`src/rtl/booth_datapath.sv`:
```
// booth_datapath: radix-2 Booth signed-multiplier datapath driven by an external
// controller FSM. Holds the operand registers, runs one add/subtract-and-shift
// step per enabled cycle, flags completion on count and captures the product
// on load_P.
//
// Ports:
//   clk, reset          rising-edge clock, asynchronous active-high reset
//   a_in  [WIDTH]       multiplicand (two's complement)
//   b_in  [WIDTH]       multiplier   (two's complement)
//   enable_A            load multiplicand (load phase only)
//   enable_B            load multiplier, clear step state (load phase only)
//   enable_PP           run one Booth step per cycle
//   load_P              capture product when count is high
//   count               registered: all WIDTH steps complete
//   product [2*WIDTH]   registered signed product
//   product_valid       registered: product belongs to the current operand pair
module booth_datapath #(
  parameter int unsigned WIDTH = 8
) (
  input  logic                 clk,
  input  logic                 reset,
  input  logic [WIDTH-1:0]     a_in,
  input  logic [WIDTH-1:0]     b_in,
  input  logic                 enable_A,
  input  logic                 enable_B,
  input  logic                 enable_PP,
  input  logic                 load_P,
  output logic                 count,
  output logic [2*WIDTH-1:0]   product,
  output logic                 product_valid
);

  localparam int unsigned AW = WIDTH + 1;
  localparam int unsigned SW = $clog2(WIDTH + 1);
  localparam int unsigned PW = 2 * WIDTH;
  localparam logic [SW-1:0] STEP_LAST = SW'(WIDTH - 1);
  localparam logic [SW-1:0] STEP_DONE = SW'(WIDTH);

  logic [AW-1:0]    a_q, a_d;
  logic [AW-1:0]    acc_q, acc_d;
  logic [WIDTH-1:0] q_q, q_d;
  logic             qm1_q, qm1_d;
  logic [SW-1:0]    step_q, step_d;
  logic             count_q, count_d;
  logic [PW-1:0]    product_q, product_d;
  logic             valid_q, valid_d;

  logic [AW-1:0]    sum;
  logic             step_en;
  logic             capture;

  // A step runs only while enabled, not done, and not already past the last step
  // (step parks at WIDTH after capture so a lingering enable_PP cannot rerun).
  assign step_en = enable_PP && !count_q && (step_q != STEP_DONE);
  assign capture = load_P && count_q;

  // Booth recode of {Q[0], q_m1}; WIDTH+1 bits means no overflow for any operand.
  always_comb begin
    unique case ({q_q[0], qm1_q})
      2'b01:   sum = acc_q + a_q;
      2'b10:   sum = acc_q - a_q;
      default: sum = acc_q;
    endcase
  end

  // Next-state logic
  always_comb begin
    a_d       = a_q;
    acc_d     = acc_q;
    q_d       = q_q;
    qm1_d     = qm1_q;
    step_d    = step_q;
    count_d   = count_q;
    product_d = product_q;
    valid_d   = valid_q;

    if (!enable_PP && enable_A) begin
      a_d = {a_in[WIDTH-1], a_in};
    end

    if (step_en) begin
      // Arithmetic shift right of {ACC, Q, q_m1} after the add/subtract
      acc_d  = {sum[AW-1], sum[AW-1:1]};
      q_d    = {sum[0], q_q[WIDTH-1:1]};
      qm1_d  = q_q[0];
      step_d = step_q + SW'(1);
      if (step_q == STEP_LAST) begin
        count_d = 1'b1;
      end
    end

    if (capture) begin
      product_d = {acc_q[WIDTH-1:0], q_q};
      valid_d   = 1'b1;
      count_d   = 1'b0;
    end

    // A new multiplier load restarts the operation; product itself is kept.
    if (!enable_PP && enable_B) begin
      q_d     = b_in;
      acc_d   = '0;
      qm1_d   = 1'b0;
      step_d  = '0;
      count_d = 1'b0;
      valid_d = 1'b0;
    end
  end

  // State registers
  always_ff @(posedge clk or posedge reset) begin
    if (reset) begin
      a_q       <= '0;
      acc_q     <= '0;
      q_q       <= '0;
      qm1_q     <= 1'b0;
      step_q    <= '0;
      count_q   <= 1'b0;
      product_q <= '0;
      valid_q   <= 1'b0;
    end else begin
      a_q       <= a_d;
      acc_q     <= acc_d;
      q_q       <= q_d;
      qm1_q     <= qm1_d;
      step_q    <= step_d;
      count_q   <= count_d;
      product_q <= product_d;
      valid_q   <= valid_d;
    end
  end

  assign count         = count_q;
  assign product       = product_q;
  assign product_valid = valid_q;

endmodule

```
`config.mk`:
```
export PLATFORM = ihp-sg13g2
export DESIGN_NAME = booth_datapath
export DESIGN_NICKNAME = d
export VERILOG_FILES = /design/src/rtl/booth_datapath.sv
export SDC_FILE = /design/constraint.sdc
export NUM_CORES = 1
export LEC_CHECK = 0
export BUFFER_PORTS_ARGS = -buffer_cell sg13g2_buf_2
export CAP_MARGIN = 20
export CORE_UTILIZATION = 40
export CTS_CLUSTER_SIZE = 4
export DETAILED_ROUTE_END_ITERATION = 8
export HOLD_SLACK_MARGIN = 0.15
export MAX_ROUTING_LAYER = Metal4
export PLACE_DENSITY = 0.66
export RECOVER_POWER = 100
export SLEW_MARGIN = 30
export SYNTH_ARGS = -nofsm -noshare
export SYNTH_HDL_FRONTEND = slang
export SYNTH_SLANG_ARGS = --single-unit
```
`constraint.sdc`:
```
create_clock -name clk -period 4.5 [get_ports clk]
set_clock_uncertainty 0.1 [all_clocks]
set_input_delay 0 -clock clk [delete_from_list [all_inputs] [get_ports clk]]
set_output_delay 0 -clock clk [all_outputs]
set_load 0.1 [all_outputs]
```
==> results of run 1 <==
## area by class of cell
type                    count  share of cell area (%)
inverters                  15                   1.435
clock inverters             1                 0.09360
multi-input cells         216                   39.94
clock buffers               9                   2.246
flip-flops and latches     47                   39.59
repair buffers             94                   16.69
## cell families (layout without fill, tap and decap cells)
family | count (synthesis) | count (layout)
buf+inv | 31 | 119
xor+xnor | 22 | 22
simple gates | 107 | 107
flops | 47 | 47
compound gates | 68 | 68
mux | 19 | 19
## power by group through the flow
stage	clock network, mW	logic [mW]	registers [mW]
3_5_place_dp	0	0.594	0.802
2_1_floorplan	0	0.307	0.981
4_1_cts	0.174	0.619	0.794
5_1_grt	0.193	0.659	0.805
6_report	0.169	0.607	0.792
3_3_place_gp	0	0.587	0.800
## registers in the layout, indices dropped and copies added, names as in the netlist
name / flops
a_q: 8
count: 1
product_valid: 1
acc_q: 8
qm1_q: 1
step_q: 4
q_q: 8
product: 16
## cell usage in the layout, fill, tap and decap left out, types with 2 or more instances in the layout
| cell | count |
|---|---|
| a21o_1 | 3 |
| a21oi_1 | 17 |
| a221oi_1 | 13 |
| a22oi_1 | 7 |
| and2_1 | 3 |
| and4_1 | 3 |
| buf_1 | 47 |
| buf_2 | 19 |
| buf_4 | 9 |
| dfrbpq_1 | 47 |
| dlygate4sd3_1 | 28 |
| inv_1 | 15 |
| mux2_1 | 17 |
| mux2_2 | 2 |
| nand2_1 | 30 |
| nand2b_1 | 4 |
| nand3_1 | 7 |
| nand4_1 | 2 |
| nor2_1 | 19 |
| nor2b_1 | 20 |
| nor3_1 | 6 |
| nor4_1 | 3 |
| o21ai_1 | 28 |
| or2_1 | 3 |
| or3_1 | 2 |
| xnor2_1 | 15 |
| xor2_1 | 7 |
## worst max-delay path, stage by stage (launching register included)
cell	delay (ns)
dfrbpq_1	0.20
buf_1	0.15
buf_1	0.15
or2_1	0.10
and4_2	0.18
o21ai_1	0.09
a221oi_1	0.26
a221oi_1	0.21
a221oi_1	0.24
or3_1	0.16
a22oi_1	0.07
xnor2_1	0.11
a221oi_1	0.13
## per-stage QoR
stage	total power [mW]	instances	area, sq um
2_1_floorplan	1.288	294	4926
3_3_place_gp	1.387	344	5258
3_5_place_dp	1.396	344	5258
4_1_cts	1.588	382	5851
5_1_grt	1.656	382	5815
6_report	1.568	382	5815
## layer usage
layer	vias up	part of all wire, %
Metal3	44	43
Metal4	0	1.9
Metal2	1013	55
Metal5	-	0
Metal1	1241	-
## path summary, 6_finish.rpt
| path | startpoint | end | cells past startpoint |
|---|---|---|---|
| min | enable_A | a_q[5] | 4 |
| min in group asynchronous | reset | q_q[2] | 3 |
| max reg2reg | a_q[1] | acc_q[5] | 12 |
| min reg2reg | product[13] | product[13] | 2 |
| max | a_q[1] | acc_q[5] | 12 |
| max in group asynchronous | reset | product[12] | 6 |
==> results by group, run 1 <==
Outcome
  • Status: complete, no violations

Power and ir drop
  • Leakage power: roughly 400 nW
  • Internal: 1.008 mW
  • Switching share of total power: between 30% and 40%
  • Pwr dens: 269.7 nW/um^2
  • Worst VDD drop: between 2000 and 3000 uV
  • Logic gate share of total power: between 30% and 40%
  • Clock network power share: between 10% and 20%
  • Register share of total power: between 50% and 60%
  • Net Sw Power: roughly 0.56 mW

Worst setup path
  • CP Data Arrival Time: 2.29 ns
  • Worst-path fanout max: 8
  • Crit end category: register
  • Critical Path Source Type: register
  • Reg2Reg Setup Slack: between 2 and 2.5 ns
  • Worst Path Required: 4.51 ns
  • Crit Path Class: register to register

Timing
  • Fin crit share: just over 50%
  • Final worst setup slack: ~2.2 ns
  • Final Slew Violations: 0
  • Final setup violation count: 0
  • Final Hold Vio Count: 0
  • Slew headroom: 83.08%
  • Hold WS: between 0.15 and 0.2 ns
  • Crit path time final: around 2.3 ns
  • Setup TNS: 0 ns
  • Slew @ Worst Pin: around 0.42 ns
  • RSZ-0062 raised after global routing: false
  • Fmax: around 440 MHz
  • Max-fanout violation count: 0

Global routing
  • Metal3 Use GR: 9.253%
  • Vias in the first global route: 2400
  • Initial antenna violation count: 0
  • Largest net degree at the start of global routing: 9
  • Metal4 Usage GRT: 0%
  • GRT Metal2 Usage: approximately 15%
  • Wire length of the first global-routing pass: between 10000 and 15000 microns
  • GRT busiest layer: Metal2
  • GRT Util Overall: 8.315%
  • Total grt overflow: 0

Synthesis
  • Simple-gate share of the synthesized area: 19.15%
  • Synth cell count leaders: dfrbpq_1 (47), nand2_1 (30), o21ai_1 (28)
  • Post-Syn Instances: approximately 300
  • Mux cell area share after synthesis: 7.072%
  • Register area share after synthesis: between 40% and 50%
  • Top-area cell type share of the netlist area: 46.74%
  • Synth Register Bits: 47
  • Dominant cell type by area after synthesis: dfrbpq_1
  • Most frequent cell after synthesis: dfrbpq_1
  • Post-Syn Nets: roughly 320
  • Cell Area, Synth: 4926 sq um
  • Synth warn: 1
  • Largest family of logic cells by synthesized area: simple AND/OR/NAND/NOR gates
  • Synth Flop Type: dfrbpq_1
  • Avg Cell Area, Syn: approximately 17 sq um
  • Fraction of synthesized cell area in xor and xnor cells: 6.483%
  • Top post-synthesis cells by area: dfrbpq_1 (47%), mux2_1 (6.3%), o21ai_1 (5.2%), nand2_1 (4.4%), xnor2_1 (4.4%)
  • Compound-gate portion of the synthesized area: 14.43%
  • Post-synth cell types: 32

Routing
  • DRT Pass-1 Iters: 4
  • Remaining DRCs: 0
  • Routed vias: around 2300
  • WL Metal3: roughly 3800 microns
  • Iteration-0 DRC Markers: 275
  • Metal4 Wirelength: ~170 microns
  • DR vias/cell: 6.016
  • WL/cell: 23.10 microns
  • Total length of routed wires: ~9000 microns
  • Antenna Nets Post-Route: 0
  • Metal2 WL: around 4900 microns

Layout
  • Fin util: between 40% and 50%
  • Fin nets: 405
  • Footprint of the multi-input gates: roughly 2300 sq um
  • Sequential cell area: around 2300 sq um
  • Inserted Diodes: 0
  • Fillers: 695
  • Share of cells above drive strength 1: 9.162%
  • Area grow syn2layout: 18.05%

Clock network
  • Clock insertion delay at the later pin of the skew report: 0.24 ns
  • Hold_buf cts: 28
  • Clock Path Buffers: 2
  • Post-cts sizing count: 0
  • Post-CTS setup buffer count: 0
  • CTS buffer count: 9
  • Clock sink total: 47
  • TritonCTS clock tree: done
  • Root Driver: buf_4
  • Clock transition at path regs: approximately 0.05 ns
  • CTS H-tree depth: 3

Place
  • HPWL after detailed placement: between 6000 and 7000 microns
  • Gpl congestion: 0.5795
  • # port buffers: 39
  • Pre-CTS setup slack: roughly 2.2 ns

Run
  • Total of max-cap violations: 0

Floorplanning
  • Die height: approximately 150 microns
  • Die Area: 21310 sq um
  • Boundary Pins: 40
  • TAP cells: 0
  • Num rows: 28
  • Initial Util: 42.16%
  • Core area: between 10000 and 15000 sq um
  • DIE WIDTH: approximately 150 microns

Min path
  • Hold WC Path Type: input port to register
Power figures use the tool's default switching activity.
==> run 2: changes to the inputs <==
- ABC_AREA: not set -> 1
- PLACE_DENSITY: 0.66 -> 0.67
- clock period: 4.5 -> 2.1 ns (I/O delays scaled with it)
==> run 2 against run 1 <==
Against the previous run: critical path depth increased by 8; sequential cell count unchanged; clock power up 110%; critical path type unchanged; critical endpoint is now acc_q[7].
==> results by group, run 2 <==
Routing
  • Total length of routed wires: about 7500 microns
  • Metal2 WL: 3934 microns
  • Antenna Nets Post-Route: 0
  • DR vias/cell: 5.574
  • Metal4 Wirelength: ~160 microns
  • DRT Pass-1 Iters: 4
  • Remaining DRCs: 0
  • WL Metal3: between 3000 and 4000 microns
  • Iteration-0 DRC Markers: 91
  • WL/cell: between 20 and 25 microns
  • Routed vias: approximately 2000

Layout
  • Most common cell after layout, fill and taps aside: dfrbpq_1
  • Final std cells w/o fill: roughly 360
  • Area grow syn2layout: 23.68%
  • Share of cells above drive strength 1: about 14%
  • Fin nets: around 380
  • Max reg flops: 16
  • Fillers: between 600 and 700
  • Inserted Diodes: 0
  • Post-route cell area: between 5000 and 6000 sq um
  • Most frequent cells in the layout: dfrbpq_1 (47), nand2_1 (36), buf_1 (35)
  • Fin util: 50.30%

Global routing
  • Vias in the first global route: approximately 2100
  • Largest net degree at the start of global routing: 9
  • GRT Util Overall: 7.982%
  • Initial antenna violation count: 0
  • Total grt overflow: 0
  • Wire length of the first global-routing pass: between 10000 and 15000 microns

Synthesis
  • Register area share after synthesis: between 50% and 60%
  • Top-area cell type share of the netlist area: 53.75%
  • Post-synth cell types: 23
  • Most frequent cell after synthesis: dfrbpq_1
  • Post-Syn Instances: 269
  • Synth cell count leaders: dfrbpq_1 (47), nand2_1 (34), inv_1 (32)
  • Synth Flop Type: dfrbpq_1
  • Avg Cell Area, Syn: roughly 16 sq um
  • Cell Area, Synth: 4284 sq um
  • Dominant cell type by area after synthesis: dfrbpq_1
  • Top post-synthesis cells by area: dfrbpq_1 (54%), o21ai_1 (6.6%), nand2_1 (5.8%), a21oi_1 (5.3%), xnor2_1 (4.4%)
  • Synth warn: 1
  • Post-Syn Nets: 291
  • Synth Register Bits: 47

Worst setup path
  • Crit Path Class: register to register
  • Critical Path Source Type: register
  • Crit end category: register
  • Worst r2r path cells: 20
  • Worst-path fanout max: 8
  • Reg2Reg Launch Point: qm1_q
  • Worst Path Required: around 2.1 ns
  • CP Data Arrival Time: ~1.8 ns
  • Reg2Reg Setup Slack: about 0.33 ns
  • Reg-to-reg endpoint: acc_q[7]

Min path
  • Hold depth: 2
  • Worst hold path startpoint: product[6]
  • Hold EP: product[6]
  • Hold WC Path Type: register to register

Place
  • HPWL after detailed placement: between 5000 and 6000 microns
  • # port buffers: 39
  • Placed instance count: roughly 320
  • Dpl cell area: 4705 sq um
  • Pre-CTS setup slack: roughly 0.48 ns
  • Gpl congestion: 0.6360

Power and ir drop
  • Pwr dens: 654.6 nW/um^2
  • Leakage power: 356.4 nW
  • Worst VDD drop: about 7000 uV
  • Total power: 3.468 mW

Clock network
  • Clock transition at path regs: around 0.050 ns
  • Post-cts sizing count: 0
  • CTS H-tree depth: 3
  • Root Driver: buf_4
  • Hold_buf cts: 31
  • Clock insertion delay at the later pin of the skew report: around 0.23 ns
  • CTS buffer count: 9
  • Clock sink total: between 40 and 50
  • Post-CTS setup buffer count: 0
  • Clock Path Buffers: 2
  • TritonCTS clock tree: done

Timing
  • Slew @ Worst Pin: roughly 0.43 ns
  • Max-fanout violation count: 0
  • Crit path time final: 1.774 ns
  • Final Slew Violations: 0
  • Final worst setup slack: around 0.33 ns
  • Setup TNS: 0 ns
  • Fmax: ~560 MHz
  • Fin crit share: a little over four fifths
  • Final Hold Vio Count: 0
  • Slew headroom: a little over 80%
  • Hold WS: about 0.19 ns
  • Final setup violation count: 0
  • RSZ-0062 raised after global routing: false

Floorplanning
  • DIE WIDTH: about 140 microns
  • Die Area: between 15000 and 20000 sq um
  • Core area: roughly 11000 sq um
  • Die height: 138.5 microns
  • Initial Util: between 40% and 50%
  • TAP cells: 0
  • Boundary Pins: 40
  • Num rows: 27

Run
  • Total of max-cap violations: 0

Outcome
  • Status: complete, no violations
## run 2: cell types whose count changed after synthesis, sizes merged, moves of 10 or more
cell / delta
buf: -10
mux2: -15
inv: +22
nor2b: -19
a221oi: -13
a21oi: +10
nand2: +20
## run 2: layout make-up
| class | instances | area, sq um | area share [%] |
|---|---|---|---|
| sequential | 47 | 2302 | 43.46 |
| clock buffer | 9 | 130.6 | 2.466 |
| timing repair buffer | 86 | 941.7 | 17.77 |
| multi-input combinational | 179 | 1696 | 32.02 |
| clock inverter | 1 | 5.443 | 0.1027 |
| inverter | 37 | 221.4 | 4.178 |
## run 2: cells by family after synthesis
group | share of synthesized area [%]
compound gates | 16.47
xor+xnor | 4.744
buf+inv | 6.354
flops | 53.75
mux | 1.694
simple gates | 16.99
## run 2: worst max path at each step
stage                       from  endpoint  cells past startpoint
after CTS                  qm1_q  acc_q[7]                     19
after detailed placement  q_q[0]  acc_q[7]                     19
after global placement     qm1_q  acc_q[7]                     19
final                      qm1_q  acc_q[7]                     20
after floorplan            qm1_q  acc_q[7]                     19
after global routing      q_q[0]  acc_q[6]                     16
## run 2: power breakdown
| part | switching (mW) | internal, mW |
|---|---|---|
| Combinational | 0.978 | 0.395 |
| Clock | 0.189 | 0.159 |
| Sequential | 0.131 | 1.62 |
| Total | 1.30 | 2.17 |
## run 2: worst max-delay path, cell delays in order (launching register included)
cell and delay [ns]:
dfrbpq_1 0.22, inv_4 0.03, nand2_1 0.19, nand2_1 0.10
nand2_2 0.07, nand3_1 0.06, a21oi_1 0.11, o21ai_1 0.15
nand2_2 0.08, nand2_2 0.06, nand2_2 0.05, nand2_2 0.05
nand2_2 0.05, nand2_2 0.05, nand2_2 0.06, nand2_2 0.04
nand2_2 0.05, nand2_2 0.04, nand2_2 0.04, nand2_2 0.03
nand2_2 0.03
## run 2: routing by layer
metal	vias to the layer above	share of wire, %	global-route usage [%]
Metal3	21	46	9.255
Metal1	1099	-	-
Metal5	-	0	-
Metal4	0	2.2	0
Metal2	881	52	14.27
